**src/rtl/decoder_pkg.sv**
```systemverilog
// Shared types and decode helpers for decoder_pipe: lane-index convention,
// decode-mode enum, and one-hot / thermometer expansion of a binary code.
package decoder_pkg;

    localparam int MAX_IN_W  = 6;
    localparam int MAX_OUT_W = 1 << MAX_IN_W;

    // Code 0 selects the lane MSB; thermometer fills grow from the MSB down.
    localparam bit LANE_MSB_FIRST = 1'b1;

    typedef enum logic {
        DEC_ONEHOT = 1'b0,
        DEC_THERMO = 1'b1
    } dec_mode_e;

    function automatic logic [MAX_OUT_W-1:0] onehot_dec(
        input logic [MAX_IN_W-1:0] code,
        input int                  in_w
    );
        logic [MAX_OUT_W-1:0] res;
        int out_w;
        int pos;
        out_w = 1 << in_w;
        pos   = LANE_MSB_FIRST ? (out_w - 1 - int'(code)) : int'(code);
        res   = '0;
        for (int i = 0; i < MAX_OUT_W; i++) begin
            res[i] = (i == pos);
        end
        return res;
    endfunction

    function automatic logic [MAX_OUT_W-1:0] thermo_dec(
        input logic [MAX_IN_W-1:0] code,
        input int                  in_w
    );
        logic [MAX_OUT_W-1:0] res;
        int out_w;
        int pos;
        out_w = 1 << in_w;
        pos   = LANE_MSB_FIRST ? (out_w - 1 - int'(code)) : int'(code);
        res   = '0;
        for (int i = 0; i < MAX_OUT_W; i++) begin
            res[i] = LANE_MSB_FIRST ? ((i >= pos) && (i < out_w)) : (i <= pos);
        end
        return res;
    endfunction

endpackage

```
**src/rtl/decoder_pipe_stage.sv**
```systemverilog
// Generic single-entry valid/ready register slice; accepts a new word when
// empty or when its current word leaves in the same cycle.
module decoder_pipe_stage #(
    parameter int W = 8
) (
    input  logic         clk,
    input  logic         reset_n,
    input  logic         valid_i,
    output logic         ready_o,
    input  logic [W-1:0] data_i,
    output logic         valid_o,
    input  logic         ready_i,
    output logic [W-1:0] data_o
);

    logic         valid_q;
    logic [W-1:0] data_q;

    assign ready_o = !valid_q || ready_i;
    assign valid_o = valid_q;
    assign data_o  = data_q;

    // NOTE: non-blocking assignments so every register samples pre-edge values.
    always_ff @(posedge clk or negedge reset_n) begin
        if (!reset_n) begin
            valid_q <= 1'b0;
            // NOTE: the payload is a single word, not a memory array, so it is
            // reset too and reads as zero after reset.
            data_q  <= '0;
        end else begin
            if (ready_o) begin
                valid_q <= valid_i;
            end
            if (valid_i && ready_o) begin
                data_q <= data_i;
            end
        end
    end

endmodule

```
**src/rtl/decoder_pipe.sv**
```systemverilog
// Two-stage pipelined N-to-2^N decoder with valid/ready flow control, per-channel
// masking and a delivered-beat counter. Optional DECODER_PIPE_THERMO_EN adds in_thermo.
module decoder_pipe
    import decoder_pkg::*;
#(
    parameter  int IN_W  = 4,
    parameter  int CH    = 1,
    parameter  int CNT_W = 8,
    localparam int OUT_W = 1 << IN_W
) (
    input  logic                clk,
    input  logic                reset_n,
    input  logic                in_valid,
    output logic                in_ready,
    input  logic [CH*IN_W-1:0]  in_code,
    input  logic [CH-1:0]       in_mask,
`ifdef DECODER_PIPE_THERMO_EN
    input  logic                in_thermo,
`endif
    output logic                out_valid,
    input  logic                out_ready,
    output logic [CH*OUT_W-1:0] out_lane,
    output logic [CNT_W-1:0]    beat_cnt
);

`ifdef DECODER_PIPE_THERMO_EN
    localparam int S1_W = CH*IN_W + CH + 1;
`else
    localparam int S1_W = CH*IN_W + CH;
`endif

    logic [S1_W-1:0]     s1_d;
    logic [S1_W-1:0]     s1_q;
    logic                s1_ready;
    logic                s1_valid;
    logic                s2_ready;
    logic [CH*IN_W-1:0]  s1_code;
    logic [CH-1:0]       s1_mask;
    dec_mode_e           s1_mode;
    logic [CH*OUT_W-1:0] lane_d;
    logic [CNT_W-1:0]    beat_cnt_d;
    logic [CNT_W-1:0]    beat_cnt_q;

`ifdef DECODER_PIPE_THERMO_EN
    assign s1_d    = {in_thermo, in_mask, in_code};
    assign s1_mode = s1_q[S1_W-1] ? DEC_THERMO : DEC_ONEHOT;
`else
    assign s1_d    = {in_mask, in_code};
    assign s1_mode = DEC_ONEHOT;
`endif

    assign s1_code = s1_q[CH*IN_W-1:0];
    assign s1_mask = s1_q[CH*IN_W +: CH];

    // Gating with reset_n keeps upstream from seeing a ready slot during reset.
    assign in_ready = reset_n && s1_ready;

    decoder_pipe_stage #(.W(S1_W)) u_code_stage (
        .clk     (clk),
        .reset_n (reset_n),
        .valid_i (in_valid),
        .ready_o (s1_ready),
        .data_i  (s1_d),
        .valid_o (s1_valid),
        .ready_i (s2_ready),
        .data_o  (s1_q)
    );

    for (genvar c = 0; c < CH; c++) begin : g_ch
        logic [MAX_IN_W-1:0] code_c;
        logic [OUT_W-1:0]    dec_c;

        assign code_c = MAX_IN_W'(s1_code[c*IN_W +: IN_W]);
        assign dec_c  = (s1_mode == DEC_THERMO) ? OUT_W'(thermo_dec(code_c, IN_W))
                                                : OUT_W'(onehot_dec(code_c, IN_W));
        assign lane_d[c*OUT_W +: OUT_W] = s1_mask[c] ? '0 : dec_c;
    end

    decoder_pipe_stage #(.W(CH*OUT_W)) u_lane_stage (
        .clk     (clk),
        .reset_n (reset_n),
        .valid_i (s1_valid),
        .ready_o (s2_ready),
        .data_i  (lane_d),
        .valid_o (out_valid),
        .ready_i (out_ready),
        .data_o  (out_lane)
    );

    assign beat_cnt_d = (out_valid && out_ready) ? beat_cnt_q + CNT_W'(1) : beat_cnt_q;
    assign beat_cnt   = beat_cnt_q;

    always_ff @(posedge clk or negedge reset_n) begin
        if (!reset_n) begin
            beat_cnt_q <= '0;
        end else begin
            beat_cnt_q <= beat_cnt_d;
        end
    end

endmodule

```
**config.mk**
```make
export PLATFORM = ihp-sg13g2
export DESIGN_NAME = decoder_pipe
export DESIGN_NICKNAME = d
export VERILOG_FILES = /design/src/rtl/decoder_pkg.sv /design/src/rtl/decoder_pipe_stage.sv /design/src/rtl/decoder_pipe.sv
export SDC_FILE = /design/constraint.sdc
export NUM_CORES = 1
export LEC_CHECK = 0
export BUFFER_PORTS_ARGS = -buffer_cell sg13g2_buf_2
export CAP_MARGIN = 10
export CORE_UTILIZATION = 57
export DETAILED_ROUTE_END_ITERATION = 10
export GPL_TIMING_DRIVEN = 0
export PLACE_DENSITY = 0.93
export SKIP_LAST_GASP = 1
export SLEW_MARGIN = 20
export SYNTH_ARGS = -nofsm -noshare
export SYNTH_HDL_FRONTEND = slang
export SYNTH_SLANG_ARGS = --single-unit
```
**constraint.sdc**
```tcl
create_clock -name clk -period 1.6 [get_ports clk]
set_input_delay 0.16 -clock clk [delete_from_list [all_inputs] [get_ports clk]]
set_output_delay 0.16 -clock clk [all_outputs]
set_load 0.01 [all_outputs]
```
==> results of run 1 <==
worst paths after layout:
check | depth (start not counted) | startpoint | end | slack, ps
max in group asynchronous | 4 | reset_n | beat_cnt[3]$_DFFE_PN0P_ | 840
setup reg to reg | 8 | u_lane_stage.valid_o$_DFFE_PN0P_ | u_lane_stage.data_o[9]$_DFFE_PN0P_ | 240
min in group asynchronous | 2 | reset_n | u_lane_stage.data_o[9]$_DFFE_PN0P_ | 210
hold / removal | 2 | in_valid | u_code_stage.valid_o$_DFFE_PN0P_ | 100
setup / recovery | 8 | u_lane_stage.valid_o$_DFFE_PN0P_ | u_lane_stage.data_o[9]$_DFFE_PN0P_ | 240
hold reg to reg | 2 | u_lane_stage.data_o[11]$_DFFE_PN0P_ | u_lane_stage.data_o[11]$_DFFE_PN0P_ | 300
report_power, final:
group          total [mW]  switching, mW  internal, mW
Combinational       0.293          0.146         0.146
Clock               0.279          0.167         0.112
Sequential           1.30         0.0853          1.21
Total                1.87          0.398          1.47
Yosys cell counts (3+ instances only):
library cell | instances | area (sq um)
mux2_1 | 5 | 90.72
nor2b_1 | 4 | 36.29
nand2_1 | 13 | 94.35
nand3_1 | 9 | 81.65
dfrbpq_1 | 31 | 1519
o21ai_1 | 32 | 290.3
xnor2_1 | 6 | 87.09
nor2_1 | 3 | 21.77
flip-flops by register name, indices dropped and copies added (netlist names):
signal / flops
u_lane_stage.valid_o: 1
u_code_stage.valid_o: 1
u_code_stage.data_o: 5
u_lane_stage.data_o: 16
beat_cnt: 8
per-stage QoR:
stage / area [sq um] / hold slack [ps]
global route: 2918 / 80.51
detailed placement: 2830 / 284.7
floorplan: 2457 / 256.8
finish: 2918 / 98.74
global placement: 2765 / 265.9
CTS: 2918 / 93.21
metal layers:
layer | global-route usage [%] | vias to the layer above | share of wire (%) | wire [um]
Metal2 | 18.16 | 500 | 55 | 2467
Metal5 | 0 | - | 0 | 0
Metal1 | - | 560 | - | -
Metal4 | 0.09896 | 0 | 1.8 | 80
Metal3 | 9.302 | 21 | 43 | 1915
kinds of logic (layout without fill, tap and decap cells):
family          Yosys count  after routing  share of synthesized area, %
simple gates             40             40                         14.40
compound gates           32             32                         11.82
flops                    31             31                         61.82
xor+xnor                  8              8                         4.727
buf+inv                   7             60                         3.545
mux                       5              5                         3.693
area by class of cell:
cell class	instances	area [sq um]
Sequential cell	31	1519
Multi-Input combinational cell	85	851.0
Inverter	2	10.89
Timing Repair Buffer	43	373.8
Clock buffer	9	81.65
Clock inverter	1	5.443
Fill cell	184	1031
Buffer	5	76.20
==> results.cfg, run 1 <==
[timing]
fin_ws_ps = 240.0
tns_ps = 0
finClkSkew_ps = 7.033
rsz0062_at_grt = false
slew_headroom_pct = 89.00
hold_violations = 0
final_max_slew_viol_count = 0
fmaxAchievable_mhz = 735.3
period_share_pct = 85.00
tightest_slew_ps = 275.9
finalCriticalPeriod_ps = 1360
drv_fanout = 0
setup-violations-final = 0

[finish]
antennaDiodeCount = 0
fin_cells = 176
drive_gt1_share_pct = 26.70
final_core_utilization_pct = 73.90
area_growth_pct = 18.76
final_common_cell = buf_2
finish.net_count = 186
mostFrequentLayoutCells = buf_2 (43), o21ai_1 (32), dfrbpq_1 (31), nand2_1 (13), buf_1 (11)

[logic_synthesis]
ys_warn_count = 1
syn_nets = 132
syn_avg_cell_area_sq_um = 19.97
syn_inst = 123
synth.cell_area_sq_mm = 0.002457
synth-main-ff-cell = dfrbpq_1
ys_seq_elements = 31
yosysSeqAreaShare_pct = 61.82
yosysUniqueCellTypes = 22

[worst_hold_path]
hold_class = in2reg

[grt]
grt_max_degree = 9
grt_usage_pct = 6.607
antenna_found_initial = 0
grt_pass1_vias = 1082
grt_overflow = 0
grt_pass1_wl_mm = 7.056

[placement]
dp_hpwl_mm = 3.477
post-place-ws_ps = 283.0
place.gp.congestion = 0.4921
port_buffers = 34
dp.cells = 166

[critical_path]
endpoint_kind = flop
path_cells = nor2b_2 > buf_8 > buf_1 > or3_1 > buf_4 > buf_8 > buf_1 > o21ai_1
path_max_fanout = 8
crit_family = buffers and inverters
cp.buffers_inverters = 5
critPathLaunchType = flop
crit_arrival_ps = 1460
slowest_stage = dfrbpq_1
critPathMaxStageDelay_ps = 250
path_class = reg2reg
cp.required_ps = 1700

[power]
power_density_mw_per_mm2 = 640.5
ir_drop_uv = 3645
p_leak_nw = 80.87
power_mw = 1.869

[clocking]
cts_max_level = 3
cts_made_buffers = 9
cts_resized = 0
clk_latency_ps = 220
clockBufferDepth = 2
clock-sinks = 31
postCtsHoldBufs = 0
clk_pin_slew_ps = 50
clockRootBuffer = buf_2
postCtsSetupRepairBufs = 0
cts_tree = built

[status]
status = complete, no violations

[detailed_routing]
drtPass1Iterations = 5
drt.antenna.violating_nets = 0
drt-total-wl_mm = 4.463
drt_iter0_markers = 93
vias_per_cell = 6.142
drcViolationCount = 0
wl_per_cell_um = 25.36
num_vias = 1081

[run]
drv_cap = 0

[floorplan]
ios = 35
nWellTaps = 0
dieArea_sq_mm = 0.01013
dieHeight_um = 100.7
coreArea_sq_mm = 0.003948
fp.dieW_um = 100.7
placementRows = 16
initial_core_util_pct = 62.22
No activity file was read; power rests on OpenSTA's default activity.
==> run 2: changes to the inputs <==
--- a/config.mk
+++ b/config.mk
@@ -7,10 +7,10 @@
 export LEC_CHECK = 0
 export BUFFER_PORTS_ARGS = -buffer_cell sg13g2_buf_2
 export CAP_MARGIN = 10
-export CORE_UTILIZATION = 57
+export CORE_UTILIZATION = 53
 export DETAILED_ROUTE_END_ITERATION = 10
 export GPL_TIMING_DRIVEN = 0
-export PLACE_DENSITY = 0.93
+export PLACE_DENSITY = 0.88
 export SKIP_LAST_GASP = 1
 export SLEW_MARGIN = 20
 export SYNTH_ARGS = -nofsm -noshare
==> constraint.sdc (replaced) <==
create_clock -name clk -period 1.4 [get_ports clk]
set_input_delay 0.14 -clock clk [delete_from_list [all_inputs] [get_ports clk]]
set_output_delay 0.14 -clock clk [all_outputs]
set_load 0.01 [all_outputs]
==> results.cfg, run 2 (synthesis gave the netlist of run 1 again) <==
[floorplan]
nWellTaps = 0
placementRows = 17
fp.dieW_um = 103.1
dieHeight_um = 103.1
dieArea_sq_mm = 0.01063
ios = 35
coreArea_sq_mm = 0.004349
initial_core_util_pct = 56.49

[detailed_routing]
drt-total-wl_mm = 4.240
wl_per_cell_um = 24.09
num_vias = 1052
drcViolationCount = 0
drt.antenna.violating_nets = 0
drt_iter0_markers = 66
vias_per_cell = 5.977
drtPass1Iterations = 4

[grt]
antenna_found_initial = 0
grt_overflow = 0
grt_pass1_wl_mm = 6.804
grt_pass1_vias = 1065
grt_max_degree = 9
grt_usage_pct = 6.100

[timing]
hold_violations = 0
tightest_slew_ps = 232.3
drv_fanout = 0
setup-violations-final = 0
fmaxAchievable_mhz = 770.4
period_share_pct = 92.72
rsz0062_at_grt = false
tns_ps = 0
finClkSkew_ps = 6.274
finalCriticalPeriod_ps = 1298
final_max_slew_viol_count = 0
slew_headroom_pct = 90.74

[critical_path]
path_class = reg2reg
reg2reg_slack_ps = 100
reg2regPathDepth = 8
crit_arrival_ps = 1400
endpoint_kind = flop
worstReg2RegStart = u_lane_stage.valid_o$_DFFE_PN0P_
path_max_fanout = 8
cp.required_ps = 1500
reg2reg_to = u_lane_stage.data_o[3]$_DFFE_PN0P_
critPathLaunchType = flop

[clocking]
cts_max_level = 3
clk_latency_ps = 230
cts_made_buffers = 9
clock-sinks = 31
clk_pin_slew_ps = 50
clockBufferDepth = 2
cts_resized = 0
cts_tree = built
clockRootBuffer = buf_2
postCtsSetupRepairBufs = 0
postCtsHoldBufs = 0

[power]
power_mw = 2.121
ir_drop_uv = 5058
p_leak_nw = 109.0
power_density_mw_per_mm2 = 726.4

[finish]
regArea_sq_mm = 0.001519
fin_cells = 176
final_common_cell = buf_2
finish.net_count = 186
drive_gt1_share_pct = 27.27
largest_reg_flops = 16
mostFrequentLayoutCells = buf_2 (44), o21ai_1 (32), dfrbpq_1 (31), nand2_1 (13), buf_1 (10)
fin_area_sq_mm = 0.002919
area_growth_pct = 18.83
fill_cells = 201
multi_input_area_sq_um = 851.0
antennaDiodeCount = 0

[status]
status = complete, no violations

[placement]
dpl-instance-area_sq_mm = 0.002830
port_buffers = 34
dp_hpwl_mm = 3.367
dp.cells = 166
place.gp.congestion = 0.4862

[worst_hold_path]
min-delay-start = in_valid
whs_path_depth = 2
hold_end = u_code_stage.valid_o$_DFFE_PN0P_
hold_class = in2reg

[run]
drv_cap = 0
run 2: layout make-up:
class / count / area share, %
inverter: 2 / 0.3729
multi-input combinational: 85 / 29.15
timing repair buffer: 43 / 12.87
sequential: 31 / 52.02
buffer: 5 / 2.610
clock inverter: 1 / 0.1865
clock buffer: 9 / 2.797
run 2: worst max-delay path by stage:
stage,from,to,slack [ps]
floorplan,u_lane_stage.valid_o$_DFFE_PN0P_,u_lane_stage.data_o[2]$_DFFE_PN0P_,500
global placement,u_lane_stage.valid_o$_DFFE_PN0P_,u_lane_stage.data_o[3]$_DFFE_PN0P_,470
detailed placement,u_lane_stage.valid_o$_DFFE_PN0P_,u_lane_stage.data_o[8]$_DFFE_PN0P_,60
CTS,u_lane_stage.valid_o$_DFFE_PN0P_,u_lane_stage.data_o[8]$_DFFE_PN0P_,40
global route,u_lane_stage.valid_o$_DFFE_PN0P_,u_lane_stage.data_o[8]$_DFFE_PN0P_,5
finish,u_lane_stage.valid_o$_DFFE_PN0P_,u_lane_stage.data_o[3]$_DFFE_PN0P_,100
run 2: metrics by stage:
stage	setup slack, ps	utilization, %	hold slack, ps
3_5_place_dp	62.94	65.08	268.2
3_3_place_gp	465.6	63.58	265.2
6_report	102.0	67.13	80.51
4_1_cts	41.30	67.08	78.77
2_1_floorplan	503.5	-	236.8
5_1_grt	5.105	67.13	54.31
run 2: layer usage:
metal	vias to the layer above	GRT usage, %	routed length [um]
Metal1	556	-	-
Metal2	473	17.04	2399
Metal3	23	8.523	1733
Metal4	0	0	107
Metal5	-	0	0
run 2: report_power, final:
part	internal, mW	switching (mW)
sequential	1.39	0.0951
clock	0.128	0.178
combinational	0.168	0.166
run 2: worst max-delay path: stages, from the launching register on:
cell and delay [ps]:
dfrbpq_1 260, nor2b_2 150, buf_8 80, buf_2 110, or3_1 110, buf_4 120
buf_8 80, buf_1 150, o21ai_1 100
==> run 3: changes to the inputs <==
--- a/config.mk
+++ b/config.mk
@@ -5,12 +5,12 @@
 export SDC_FILE = /design/constraint.sdc
 export NUM_CORES = 1
 export LEC_CHECK = 0
-export BUFFER_PORTS_ARGS = -buffer_cell sg13g2_buf_2
+export BUFFER_PORTS_ARGS = -buffer_cell sg13g2_buf_1
 export CAP_MARGIN = 10
-export CORE_UTILIZATION = 53
+export CORE_UTILIZATION = 44
 export DETAILED_ROUTE_END_ITERATION = 10
 export GPL_TIMING_DRIVEN = 0
-export PLACE_DENSITY = 0.88
+export PLACE_DENSITY = 0.76
 export SKIP_LAST_GASP = 1
 export SLEW_MARGIN = 20
 export SYNTH_ARGS = -nofsm -noshare
==> constraint.sdc (replaced) <==
create_clock -name clk -period 1.45 [get_ports clk]
set_input_delay 0.145 -clock clk [delete_from_list [all_inputs] [get_ports clk]]
set_output_delay 0.145 -clock clk [all_outputs]
set_load 0.01 [all_outputs]
==> results.cfg, run 3 (synthesis gave the netlist of run 1 again) <==
[status]
status = complete, no violations

[detailed_routing]
drt_iter0_markers = 39
vias_per_cell = 5.795
routed-wl-metal4_um = 59
metal2_length_mm = 2.200
drt.antenna.violating_nets = 0
dr_wl_metal3_mm = 1.995
num_vias = 1020
drtPass1Iterations = 4
drcViolationCount = 0
drt-total-wl_mm = 4.256
wl_per_cell_um = 24.18

[placement]
port_buffers = 34
place.gp.congestion = 0.4915
post-place-ws_ps = 139.8
dp_hpwl_mm = 3.346

[critical_path]
cp.required_ps = 1540
path_max_fanout = 8
cp.buffers_inverters = 5
path_cells = nor2b_2 > buf_8 > buf_1 > or3_1 > buf_4 > buf_8 > buf_1 > o21ai_1
crit_arrival_ps = 1400
critPathMaxStageDelay_ps = 240
slowest_stage = dfrbpq_1
path_class = reg2reg
critPathLaunchType = flop
endpoint_kind = flop
crit_family = buffers and inverters

[timing]
final_max_slew_viol_count = 0
tns_ps = 0
drv_fanout = 0
period_share_pct = 90.58
fmaxAchievable_mhz = 761.4
rsz0062_at_grt = false
fin_ws_ps = 136.6
tightest_slew_ps = 249.9
finClkSkew_ps = 2.749
slew_headroom_pct = 90.03
finalCriticalPeriod_ps = 1313
setup-violations-final = 0
hold_violations = 0

[floorplan]
dieHeight_um = 109.7
nWellTaps = 0
dieArea_sq_mm = 0.01204
fp.dieW_um = 109.7
placementRows = 19
coreArea_sq_mm = 0.005343
ios = 35
initial_core_util_pct = 45.98

[grt]
antenna_found_initial = 0
grt_pass1_wl_mm = 6.811
grt_max_degree = 9
grt_overflow = 0
use_metal4_pct = 0
busiest_layer = Metal2
grt_pass1_vias = 1122
use_metal2_pct = 12.79
grtUsagemetal3_pct = 8.728
grt_usage_pct = 5.251

[clocking]
clock-sinks = 31
postCtsHoldBufs = 0
clk_pin_slew_ps = 40
cts_made_buffers = 9
cts_tree = built
clk_latency_ps = 220
clockRootBuffer = buf_4
cts_max_level = 3
postCtsSetupRepairBufs = 0
clockBufferDepth = 2
cts_resized = 0

[worst_hold_path]
hold_class = in2reg

[finish]
fill_cells = 298
antennaDiodeCount = 0
drive_gt1_share_pct = 7.386
final_common_cell = buf_1
finish.net_count = 186
mostFrequentLayoutCells = buf_1 (45), o21ai_1 (32), dfrbpq_1 (31), nand2_1 (13), buf_4 (10)
largest_reg_flops = 16
area_growth_pct = 18.24

[power]
ir_drop_uv = 5301
p_leak_nw = 166.6
power_density_mw_per_mm2 = 736.9

[run]
drv_cap = 0
-- run 3: changes by cell type in the layout (fill, tap and decap cells not counted) --
cell | before | now
buf_1 | 10 | 45
buf_2 | 44 | 0
buf_4 | 1 | 10
-- run 3: through the flow --
step	total power, mW	instance area, sq um	util [%]	hold slack (ps)	cells
2_1_floorplan	1.605	2457	-	241.8	123
3_3_place_gp	1.720	2703	50.59	266.8	157
3_5_place_dp	1.743	2769	51.82	268.8	166
4_1_cts	2.158	2905	54.36	89.72	176
5_1_grt	2.234	2905	54.36	84.70	176
6_report	2.141	2905	54.36	92.25	176
-- run 3: area by class of cell --
| cell class | count | area (sq um) | area share [%] |
|---|---|---|---|
| clock buffers | 9 | 130.6 | 4.497 |
| multi-input cells | 85 | 851.0 | 29.29 |
| inverters | 2 | 10.89 | 0.3748 |
| plain buffers | 5 | 76.20 | 2.623 |
| flip-flops and latches | 31 | 1519 | 52.28 |
| clock inverters | 1 | 5.443 | 0.1874 |
| repair buffers | 43 | 312.1 | 10.74 |
-- run 3: where the power goes --
| group | total [mW] | internal (mW) | switching, mW |
|---|---|---|---|
| registers | 1.43 | 1.34 | 0.0916 |
| logic | 0.290 | 0.136 | 0.155 |
| clock network | 0.417 | 0.228 | 0.188 |
-- run 3: worst reg2reg max path, stage by stage, from the launching register on --
cell      delay (ps)
dfrbpq_1         240
nor2b_2          150
buf_8             80
buf_1            160
or3_1            120
buf_4            110
buf_8             80
buf_1            150
o21ai_1          100
-- run 3: per-layer routing --
metal | up-vias | part of all wire [%]
Metal5 | - | 0
Metal4 | 0 | 1.4
Metal3 | 16 | 47
Metal2 | 446 | 52
Metal1 | 558 | -
-- run 3: final timing paths --
kind | start | end | slack, ps | cells after the start
setup / recovery | u_lane_stage.valid_o$_DFFE_PN0P_ | u_lane_stage.data_o[8]$_DFFE_PN0P_ | 140 | 8
min in group asynchronous | reset_n | u_lane_stage.data_o[8]$_DFFE_PN0P_ | 210 | 2
setup reg to reg | u_lane_stage.valid_o$_DFFE_PN0P_ | u_lane_stage.data_o[8]$_DFFE_PN0P_ | 140 | 8
hold reg to reg | beat_cnt[7]$_DFFE_PN0P_ | beat_cnt[7]$_DFFE_PN0P_ | 280 | 1
hold / removal | in_valid | u_code_stage.valid_o$_DFFE_PN0P_ | 90 | 2
max in group asynchronous | reset_n | u_lane_stage.data_o[12]$_DFFE_PN0P_ | 720 | 4
